`config.mk`:
```
export PLATFORM = asap7
export DESIGN_NAME = fib_sequencer
export DESIGN_NICKNAME = d
export VERILOG_FILES = /design/src/rtl/fib_pkg.sv /design/src/rtl/fib_seq_watchdog.sv /design/src/rtl/fib_sequencer.sv
export SDC_FILE = /design/constraint.sdc
export NUM_CORES = 1
export LEC_CHECK = 0
export BUFFER_PORTS_ARGS = -buffer_cell BUFx2_ASAP7_75t_R
export CORE_UTILIZATION = 33
export CORNER = TC
export CTS_CLUSTER_SIZE = 25
export DETAILED_ROUTE_END_ITERATION = 6
export PLACE_DENSITY = 0.64
export SYNTH_ARGS = -nofsm -noshare
export SYNTH_HDL_FRONTEND = slang
export SYNTH_SLANG_ARGS = --single-unit
```
`constraint.sdc`:
```
# times in ps, capacitances in fF
create_clock -name clk -period 710 [get_ports clk]
set_input_delay 0 -clock clk [delete_from_list [all_inputs] [get_ports clk]]
set_output_delay 0 -clock clk [all_outputs]
set_load 2 [all_outputs]
```
`src/rtl/fib_pkg.sv`:
```
// Shared types and defaults for the Fib core sequencer.
// Optional macro FIB_SEQ_CYCLE_COUNT_EN adds the rsp_cycles output to fib_sequencer.
package fib_pkg;

    typedef enum logic [1:0] {
        IDLE = 2'd0,
        LOAD = 2'd1,
        RUN  = 2'd2,
        RESP = 2'd3
    } seq_state_t;

    localparam int unsigned FIB_WORDSIZE       = 32;
    localparam int unsigned FIB_NWIDTH         = 8;
    localparam int unsigned FIB_RST_CYCLES     = 2;
    localparam int unsigned FIB_TIMEOUT_CYCLES = 4096;

    function automatic logic [15:0] sat16(input logic [31:0] value);
        return (value > 32'h0000_FFFF) ? 16'hFFFF : value[15:0];
    endfunction

endpackage

```
`src/rtl/fib_seq_watchdog.sv`:
```
// Loadable cycle counter with expire flag for the sequencer LOAD/RUN phases.
// With FIB_SEQ_CYCLE_COUNT_EN it also exports the saturated count of the current cycle.
module fib_seq_watchdog
    import fib_pkg::*;
#(
    parameter int unsigned CNT_W = 13,
    parameter int unsigned LIMIT = FIB_TIMEOUT_CYCLES
) (
    input  logic             clk,
    input  logic             rst,
    input  logic             clear,
    input  logic             enable,
    output logic [CNT_W-1:0] count,
    output logic             expire
`ifdef FIB_SEQ_CYCLE_COUNT_EN
    ,
    output logic [15:0]      sat_count
`endif
);

    always_ff @(posedge clk or negedge rst) begin
        if (!rst) begin
            count <= '0;
        end else if (clear) begin
            count <= '0;
        end else if (enable) begin
            count <= count + 1'b1;
        end
    end

    // count holds completed cycles, so the LIMIT-th cycle is the one seeing LIMIT-1
    assign expire = (count == CNT_W'(LIMIT - 1));

`ifdef FIB_SEQ_CYCLE_COUNT_EN
    assign sat_count = sat16(32'(count) + 32'd1);
`endif

endmodule

```
`src/rtl/fib_sequencer.sv`:
```
// Request/response initiator for one Fib core: load n, pulse core reset, run, return result.
// Optional macro FIB_SEQ_CYCLE_COUNT_EN adds the rsp_cycles run-length output.
module fib_sequencer
    import fib_pkg::*;
#(
    parameter int unsigned WORDSIZE       = FIB_WORDSIZE,
    parameter int unsigned NWIDTH         = FIB_NWIDTH,
    parameter int unsigned RST_CYCLES     = FIB_RST_CYCLES,
    parameter int unsigned TIMEOUT_CYCLES = FIB_TIMEOUT_CYCLES
) (
    input  logic                clk,
    input  logic                rst,
    input  logic                req_valid,
    output logic                req_ready,
    input  logic [NWIDTH-1:0]   req_n,
    output logic                core_rst,
    output logic [NWIDTH-1:0]   core_n,
    input  logic                core_ready,
    input  logic [WORDSIZE-1:0] core_result,
    output logic                rsp_valid,
    input  logic                rsp_ready,
    output logic [WORDSIZE-1:0] rsp_result,
    output logic [NWIDTH-1:0]   rsp_n,
    output logic                rsp_timeout
`ifdef FIB_SEQ_CYCLE_COUNT_EN
    ,
    output logic [15:0]         rsp_cycles
`endif
);

    localparam int unsigned CNT_MAX = (TIMEOUT_CYCLES > RST_CYCLES) ? TIMEOUT_CYCLES : RST_CYCLES;
    localparam int unsigned CNT_W   = $clog2(CNT_MAX + 1);

    seq_state_t       state;
    seq_state_t       next_state;
    logic [CNT_W-1:0] count;
    logic             wd_clear;
    logic             wd_enable;
    logic             wd_expire;
    logic             prev_ready;
    logic             load_done;
    logic             complete;
`ifdef FIB_SEQ_CYCLE_COUNT_EN
    logic [15:0]      sat_count;
`endif

    // One counter times both the LOAD reset pulse and the RUN watchdog
    assign wd_clear  = (state == IDLE) || load_done;
    assign wd_enable = (state == LOAD) || (state == RUN);
    assign load_done = (state == LOAD) && (count == CNT_W'(RST_CYCLES - 1));

    // First RUN cycle is excluded so a level left high across release never completes
    assign complete  = (state == RUN) && (count != '0) && core_ready && !prev_ready;

    fib_seq_watchdog #(
        .CNT_W (CNT_W),
        .LIMIT (TIMEOUT_CYCLES)
    ) u_watchdog (
        .clk       (clk),
        .rst       (rst),
        .clear     (wd_clear),
        .enable    (wd_enable),
        .count     (count),
        .expire    (wd_expire)
`ifdef FIB_SEQ_CYCLE_COUNT_EN
        ,
        .sat_count (sat_count)
`endif
    );

    always_ff @(posedge clk or negedge rst) begin
        if (!rst) begin
            state <= IDLE;
        end else begin
            state <= next_state;
        end
    end

    always_comb begin
        next_state = state;
        req_ready  = 1'b0;
        core_rst   = 1'b1;
        rsp_valid  = 1'b0;
        case (state)
            IDLE: begin
                req_ready = 1'b1;
                if (req_valid) next_state = LOAD;
            end
            LOAD: begin
                if (load_done) next_state = RUN;
            end
            RUN: begin
                core_rst = 1'b0;
                if (complete || wd_expire) next_state = RESP;
            end
            RESP: begin
                rsp_valid = 1'b1;
                if (rsp_ready) next_state = IDLE;
            end
            default: next_state = IDLE;
        endcase
    end

    always_ff @(posedge clk or negedge rst) begin
        if (!rst) begin
            core_n      <= '0;
            prev_ready  <= 1'b0;
            rsp_result  <= '0;
            rsp_n       <= '0;
            rsp_timeout <= 1'b0;
`ifdef FIB_SEQ_CYCLE_COUNT_EN
            rsp_cycles  <= '0;
`endif
        end else begin
            if ((state == IDLE) && req_valid) begin
                core_n <= req_n;
            end

            if (state == LOAD) begin
                prev_ready <= 1'b0;
            end else if (state == RUN) begin
                prev_ready <= core_ready;
            end

            // Completion wins over a same-cycle watchdog expiry
            if (complete) begin
                rsp_result  <= core_result;
                rsp_n       <= core_n;
                rsp_timeout <= 1'b0;
`ifdef FIB_SEQ_CYCLE_COUNT_EN
                rsp_cycles  <= sat_count;
`endif
            end else if ((state == RUN) && wd_expire) begin
                rsp_result  <= '0;
                rsp_n       <= core_n;
                rsp_timeout <= 1'b1;
`ifdef FIB_SEQ_CYCLE_COUNT_EN
                rsp_cycles  <= sat_count;
`endif
            end
        end
    end

endmodule
```
==> impl_metrics.tcl, run 1 <==
set metrics [dict create \
    status "finished, final reports clean" \
    clock-root-buffer "BUFx4" \
    drive_above_1_share_pct 53.1 \
    tightestPinTransition_ps 239 \
    core_um2 126 \
    placed_cells_incl_taps 499 \
    crit_required_ps 756 \
    ys_types 29 \
    reg2reg_depth 5 \
    vias_per_cell 5.56 \
    synthTopCellsByArea "DFFASRHQNx1, AO22x2, INVx1, AO21x1, AND3x1" \
    cts_tree "done" \
    synth_top_area_share_pct 57.6 \
    hold_buffers 105 \
    p_per_area_mw_per_mm2 7920 \
    io_pins 97 \
    drv_cap 0 \
    die_area_um2 179 \
    relSlewSlack_pct 25.4 \
    cp-end-kind "register" \
    cts_max_level 3 \
    async_flop_share_pct 100 \
    ys_warn_count 1 \
    clock-sinks 65 \
    p_leak_nw 44.3 \
    maxSlewViolCount 0 \
    cts-resized-gates 0 \
    initial_core_util_pct 34.1 \
    synthTopCellsByCount "DFFASRHQNx1, INVx1, AO22x2" \
    wl_per_cell_um 1.54 \
    ys_ff_latch 65 \
    hp-class "in2async" \
    num_vias 3585 \
    drcViolationCount 0 \
    portBuffers 96 \
    hold_viol 0 \
    dieHeight_um 13.4 \
    nets 603 \
    path_clk_slew_ps 21 \
    cp_max_fo 33 \
    worstSkewPairLatency_ps 63 \
    cts_made_buffers 9 \
    timing.rr.end "rsp_result[12]" \
    ant_nets 0 \
    setup_viol 0 \
    ys.flop_type "DFFASRHQNx1" \
    antenna_cells 0 \
    timing.hold.ws_ps 4.36 \
    fp-row-count 41 \
    nFillCells 617 \
    multiInputGateArea_um2 14.2 \
    die_w_um 13.4 \
    grt_start_max_net_pins 66 \
    place.detailed.hpwl_um 625 \
    tns_ps 0 \
    cts_setup_buffers 0 \
    grt_overflow 0 \
    fmax_mhz 2660 \
    start_kind "register" \
    syn-cell-area_um2 42.8 \
    crit_type "reg2reg" \
    finalCritPeriodShare_pct 53.0 \
    initialDrtViolationCount 62 \
    wirelength_um 991 \
    place_congestion 0.544 \
    rrSetupSlack_ps 333 \
    fin_cells 645 \
    grt_setup_unrepaired "no" \
    cts.path.max_buffers 2 \
    netlist_instances 269 \
    ys_seq_area_share_pct 57.6 \
    reg2reg_from "state[1]" \
    synth_top_area_cell "DFFASRHQNx1" \
    skew_ps 4.29 \
    arrival_ps 423 \
    grt_pass1_wl_um 1600 \
    grt_pass1_vias 3455 \
    synth_most_common_cell "DFFASRHQNx1" \
    grt_usage_pct 6.94 \
    synth_area_per_cell_um2 0.159 \
    ir_drop_v 0.00151 \
    dr.pass1.iters 3 \
    area_growth_pct 51.9 \
    fin_crit_ps 377 \
    seq_area_um2 24.6 \
]
layer usage:
layer,wire (um),GRT usage [%]
M6,0,0
M7,0,0
M4,89,3.10
M3,480,13.4
M2,372,14.6
M5,48,3.12
cell usage in the layout, fill, tap and decap left out:
cell type    count
BUFx2          229
DFFASRHQNx1     65
TIEHIx1         65
INVx1           56
AO22x2          30
AO21x1          17
AND3x1          13
NAND2x1         12
NOR2x1          10
OA21x2          10
BUFx4            9
OR3x1            7
AND4x1           6
OR2x2            6
AND2x2           3
OR4x1            3
OAI21x1          3
AO22x1           3
INVx3            2
OR5x1            2
AOI21x1          2
XNOR2x2          2
BUFx10           2
INVx2            1
OR4x2            1
AND2x4           1
NAND2x2          1
BUFx8            1
BUFx3            1
metrics by stage:
stage	cell area (um2)	utilization [%]	power [mW]	setup slack, ps
finish	65.0	51.8	0.515	333
global route	65.0	51.8	0.536	318
CTS	63.2	50.3	0.507	336
detailed placement	53.7	42.8	0.388	353
global placement	53.7	42.8	0.386	360
floorplan	45.6	-	0.329	416
worst max path at each step:
stage	startpoint	depth (start not counted)	slack, ps	endpoint
2_1_floorplan	u_watchdog.count[3]	6	416	rsp_n[0]
3_3_place_gp	state[1]	4	360	rsp_result[24]
3_5_place_dp	state[1]	4	353	rsp_result[0]
4_1_cts	state[1]	5	336	rsp_result[15]
5_1_grt	state[1]	5	318	rsp_result[12]
6_report	state[1]	5	333	rsp_result[12]
report_power, final:
part	internal [mW]	switching [mW]	leakage, nW
Sequential	0.157	0.0226	10.7
Clock	0.0437	0.0380	2.21
Combinational	0.136	0.118	31.3
Total	0.336	0.178	44.3
layout make-up:
type                            count  share of cell area [%]
Clock buffer                       15                    2.65
Clock inverter                      1                   0.112
Inverter                           58                    3.97
Multi-Input combinational cell    132                    21.8
Sequential cell                    65                    37.9
Tap cell                           82                    3.68
Tie cell                           65                    4.37
Timing Repair Buffer              227                    25.5
sequential cells by signal, summed over array words and instances, names as in the netlist:
signal and flops:
state 2, core_n 8, rsp_timeout 1, rsp_n 8, prev_ready 1, u_watchdog.count 13
rsp_result 32
worst max-delay path, cell delays in order, from the launching register on:
cell and delay (ps):
DFFASRHQNx1 91, INVx2 27, AND2x2 29, AND4x1 122
AO22x2 57, BUFx2 19
cells by family (layout without fill, tap and decap cells):
group,after synthesis,count (layout),synth area share (%)
AND/OR/NAND/NOR,65,65,14.1
flip-flops,65,65,57.6
buffers and inverters,71,301,9.16
other,1,65,0.102
XOR/XNOR,2,2,0.749
AO/OA/AOI/OAI,65,65,18.4
(Power assumes the default switching activity.)
==> inputs of run 2 (changes only) <==
==> constraint.sdc (replaced) <==
# times in ps, capacitances in fF
create_clock -name clk -period 374 [get_ports clk]
set_input_delay 0 -clock clk [delete_from_list [all_inputs] [get_ports clk]]
set_output_delay 0 -clock clk [all_outputs]
set_load 2 [all_outputs]
==> impl_metrics.tcl, run 2 (synthesis gave the netlist of run 1 again) <==
set metrics [dict create \
    num_vias 3677 \
    final_core_util_pct 52.5 \
    grt_start_max_net_pins 44 \
    grt_setup_unrepaired "no" \
    ir_drop_v 0.00269 \
    place_congestion 0.545 \
    seq_area_um2 24.6 \
    nFillCells 637 \
    crit_type "reg2reg" \
    drive_above_1_share_pct 53.9 \
    p_leak_nw 45.4 \
    skew_ps 5.27 \
    cp_max_fo 32 \
    grt_pass1_wl_um 1570 \
    fp-row-count 41 \
    wirelength_m2_um 368 \
    cts_setup_buffers 0 \
    hp-class "in2reg" \
    finalCritPeriodShare_pct 94.0 \
    wl_per_cell_um 1.55 \
    clock-root-buffer "BUFx4" \
    cts_made_buffers 9 \
    nets 613 \
    cts_max_level 3 \
    worstSkewPairLatency_ps 65 \
    reg2reg_depth 6 \
    antenna_cells 0 \
    start_kind "register" \
    initial_core_util_pct 34.1 \
    initialDrtViolationCount 47 \
    largest_reg_flops 32 \
    hold_buffers 105 \
    reg_top3 "rsp_result x32, u_watchdog.count x13" \
    setup_viol 0 \
    final_common_cell "BUFx2" \
    path_cells "OR5x1 > OR5x1 > OR2x2 > AND2x4 > AO22x2 > BUFx2" \
    io_pins 97 \
    dieHeight_um 13.4 \
    fin_crit_ps 352 \
    portBuffers 96 \
    core_um2 126 \
    ant_nets 0 \
    slowest_stage "DFFASRHQNx1" \
    maxSlewViolCount 0 \
    grt_overflow 0 \
    cp-end-kind "register" \
    cts-resized-gates 0 \
    min_path_cells 5 \
    drcViolationCount 0 \
    wl_m4_um 89 \
    status "finished, final reports clean" \
    worst-path-stages 6 \
    p_per_area_mw_per_mm2 15000 \
    clock-sinks 65 \
    cp_common_cell "OR5x1" \
    cts.path.max_buffers 2 \
    vias_per_cell 5.61 \
    die_area_um2 179 \
    grt_pass1_vias 3572 \
    area_growth_pct 53.9 \
    layout_common_cells "BUFx2, DFFASRHQNx1, TIEHIx1" \
    wirelength_um 1010 \
    multiInputGateArea_um2 14.2 \
    tns_ps 0 \
    crit_required_ps 433 \
    top_register "rsp_result" \
    drv_cap 0 \
    cpLargestDelayFamily "simple AND/OR/NAND/NOR gates" \
    relSlewSlack_pct 36.8 \
    path_clk_slew_ps 25 \
    grt_usage_pct 6.87 \
    slowest_delay_ps 79 \
    cts_tree "done" \
    arrival_ps 410 \
    fmax_mhz 2840 \
    die_w_um 13.4 \
    hold_viol 0 \
    tightestPinTransition_ps 202 \
    place.detailed.hpwl_um 643 \
    dr.pass1.iters 3 \
    wl_m3_um 496 \
    path_buf_inv 1 \
]
-- run 2: tightest hold or removal path: cells and delay by family --
kind / cells / cell delay [ps]
compound gates: 1 / 19
buf+inv: 4 / 66
-- run 2: metrics by stage --
| stage | hold slack [ps] | instances | cell area (um2) | worst slack [ps] | power, mW |
|---|---|---|---|---|---|
| after CTS | -45.6 | 624 | 63.6 | 27.1 | 0.975 |
| after floorplan | -21.2 | 333 | 45.6 | 79.7 | 0.625 |
| final | 2.76 | 655 | 65.9 | 22.4 | 0.990 |
| after detailed placement | 24.8 | 503 | 54.1 | 47.6 | 0.743 |
| after global placement | 24.6 | 503 | 54.1 | 56.0 | 0.739 |
| after global routing | 0.895 | 655 | 65.9 | 16.1 | 1.03 |
-- run 2: layout make-up --
| cell class | count | share of cell area (%) |
|---|---|---|
| sequential | 65 | 37.4 |
| timing repair buffer | 237 | 26.3 |
| multi-input combinational | 132 | 21.6 |
| tie | 65 | 4.32 |
| inverter | 58 | 3.92 |
| tap | 82 | 3.63 |
| clock buffer | 12 | 2.24 |
| clock inverter | 4 | 0.620 |
-- run 2: final timing paths --
path,from,to,slack (ps)
max,u_watchdog.count[3],rsp_result[20],22
min,req_n[0],core_n[0],3
max reg2reg,u_watchdog.count[3],rsp_result[20],22
min reg2reg,rsp_timeout,rsp_timeout,60
max in group asynchronous,rst,rsp_result[22],286
min in group asynchronous,rst,u_watchdog.count[9],5
-- run 2: layer usage --
metal  global-route usage [%]  vias to the layer above  share of wire (%)
M1                          -                     1415                  -
M2                       13.7                     1975                 36
M3                       13.6                      225                 49
M4                       2.90                       62                8.8
M5                       3.77                        0                5.8
M6                          0                        0                  0
M7                          0                        -                  0
-- run 2: power by group --
group          switching (mW)  internal, mW  leakage, nW
Clock                  0.0845        0.0784         2.37
Sequential             0.0382         0.298         10.7
Combinational           0.230         0.261         32.3
Total                   0.353         0.637         45.4
==> inputs of run 3 (changes only) <==
--- a/config.mk
+++ b/config.mk
@@ -13,4 +13,6 @@
 export PLACE_DENSITY = 0.64
 export SYNTH_ARGS = -nofsm -noshare
 export SYNTH_HDL_FRONTEND = slang
+export SYNTH_HIERARCHICAL = 1
+export SYNTH_MINIMUM_KEEP_SIZE = 0
 export SYNTH_SLANG_ARGS = --single-unit
==> impl_metrics.tcl, run 3 <==
set metrics [dict create \
    grt_pass1_vias 3670 \
    crit_type "reg2reg" \
    async_flop_share_pct 100 \
    worstSkewPairLatency_ps 61 \
    layout_common_cells "BUFx2, INVx1, DFFASRHQNx1, TIEHIx1, AO32x2" \
    ys_warn_count 33 \
    maxSlewViolCount 0 \
    cts_made_buffers 9 \
    final_common_cell "BUFx2" \
    place.detailed.hpwl_um 683 \
    ir_drop_v 0.00478 \
    syn-cell-area_um2 45.3 \
    num_vias 3790 \
    dr.pass1.iters 4 \
    tightestPinTransition_ps 205 \
    clock-sinks 65 \
    synth_area_per_cell_um2 0.155 \
    fmax_mhz 2740 \
    synthTopCellsByCount "INVx1, DFFASRHQNx1, AO32x2" \
    setup_viol 0 \
    place_congestion 0.524 \
    synth_top_area_cell "DFFASRHQNx1" \
    dieHeight_um 13.7 \
    cp-end-kind "register" \
    status "complete, but fails checks" \
    wl_per_cell_um 1.53 \
    hold_viol 4 \
    synth_top_area_share_pct 54.4 \
    portBuffers 96 \
    p_leak_nw 45.8 \
    fin_area_um2 67.6 \
    io_pins 97 \
    synth_most_common_cell "INVx1" \
    antenna_cells 0 \
    fin_crit_ps 365 \
    wirelength_um 1020 \
    nFillCells 645 \
    timing.hold.ws_ps -0.760 \
    fp-row-count 43 \
    start_kind "register" \
    grt_start_max_net_pins 50 \
    synthTopCellsByArea "DFFASRHQNx1, AO32x2, INVx1, AO211x2, NOR2x1" \
    netlist_instances 292 \
    cts_setup_buffers 0 \
    clock-root-buffer "BUFx4" \
    path_clk_slew_ps 21 \
    placedInstanceArea_um2 56.7 \
    relSlewSlack_pct 36.1 \
    placed_cells_incl_taps 528 \
    critical_path.startpoint "u_watchdog/count[5]" \
    crit_required_ps 429 \
    arrival_ps 421 \
    reg_top3 "rsp_result x32, u_watchdog/count x13" \
    cp_max_fo 40 \
    p_per_area_mw_per_mm2 15900 \
    ys_types 29 \
    cts_max_level 3 \
    vias_per_cell 5.66 \
    ys_seq_area_share_pct 54.4 \
    area_growth_pct 49.5 \
    drcViolationCount 0 \
    ant_nets 0 \
    fin_cells 670 \
    drv_cap 0 \
    rrSetupSlack_ps 9 \
    hold_buffers 111 \
    finalCritPeriodShare_pct 97.6 \
    initialDrtViolationCount 87 \
    grt_setup_unrepaired "no" \
    top_register "rsp_result" \
    die_w_um 13.7 \
    grt_overflow 0 \
    core_um2 135 \
    grt_usage_pct 6.63 \
    cts-resized-gates 0 \
    drive_above_1_share_pct 53.4 \
    tns_ps 0 \
    multiInputGateArea_um2 15.6 \
    initial_core_util_pct 33.4 \
    cts.path.max_buffers 2 \
    nets 626 \
    violations "hold timing" \
    reg2reg_from "u_watchdog/count[5]" \
    seq_area_um2 24.6 \
    ys_ff_latch 65 \
    grt_pass1_wl_um 1640 \
    cts_tree "done" \
    ys.flop_type "DFFASRHQNx1" \
    die_area_um2 188 \
    largest_reg_flops 32 \
    hp-class "in2async" \
    skew_ps 4.15 \
]
[run 3: cell count changes after synthesis, moves of 3 or more]
cell | previous run | this run
AND4x1 | 6 | 0
AO211x2 | 0 | 8
AO21x1 | 17 | 11
AO22x1 | 3 | 0
AO22x2 | 30 | 0
AO32x2 | 0 | 32
BUFx2 | 6 | 13
INVx1 | 56 | 70
OR2x2 | 6 | 3
OR3x1 | 7 | 4
OR4x1 | 3 | 7
OR5x1 | 2 | 5
XNOR2x1 | 0 | 3
[run 3: layout make-up]
class / count / share of cell area (%)
Multi-Input combinational cell: 134 / 23.0
Tap cell: 86 / 3.71
Clock inverter: 2 / 0.216
Sequential cell: 65 / 36.4
Clock buffer: 12 / 2.18
Tie cell: 65 / 4.20
Inverter: 71 / 4.61
Timing Repair Buffer: 235 / 25.7
[run 3: where the power goes]
part           total [mW]  switching [mW]  internal [mW]
sequential          0.353          0.0398          0.313
clock               0.143          0.0688         0.0742
combinational       0.579           0.287          0.292
[run 3: critical path, cell delays in order, from the launching register on]
cell and delay, ps:
DFFASRHQNx1 63, BUFx3 27, OR4x1 51, NOR3x1 27, AND3x1 33, AND3x1 34
AOI21x1 14, BUFx6f 33, AO32x2 47, BUFx2 20
[run 3: path summary, 6_finish.rpt]
| check | end | cells after the start |
|---|---|---|
| min | u_watchdog/count[4] | 3 |
| min in group clk | state[1] | 5 |
| max in group asynchronous | rsp_result[28] | 4 |
| min reg2reg | prev_ready | 1 |
| max reg2reg | rsp_result[1] | 9 |
| max | rsp_result[1] | 9 |
[run 3: stage by stage]
step	power [mW]	util [%]	setup WS (ps)
floorplan	0.720	-	34.0
global placement	0.846	41.9	27.5
detailed placement	0.849	41.9	21.8
CTS	1.07	49.0	14.4
global route	1.12	49.9	2.39
finish	1.08	49.9	8.83
[run 3: cell families (layout without fill, tap and decap cells)]
family / Yosys count / after routing / share of synthesized area (%)
flip-flops: 65 / 65 / 54.4
buffers and inverters: 91 / 320 / 11.0
AND/OR/NAND/NOR: 59 / 59 / 12.3
AO/OA/AOI/OAI: 70 / 70 / 20.2
other: 2 / 65 / 0.193
XOR/XNOR: 5 / 5 / 1.87
[run 3: per-layer routing]
metal	wire (um)	vias to the layer above	GRT usage [%]	share of wire (%)
M7	0	-	0	0
M6	0	0	0	0
M5	39	0	2.15	3.8
M4	70	57	2.08	6.8
M3	516	220	13.8	50
M2	397	2029	14.3	39
M1	-	1484	-	-
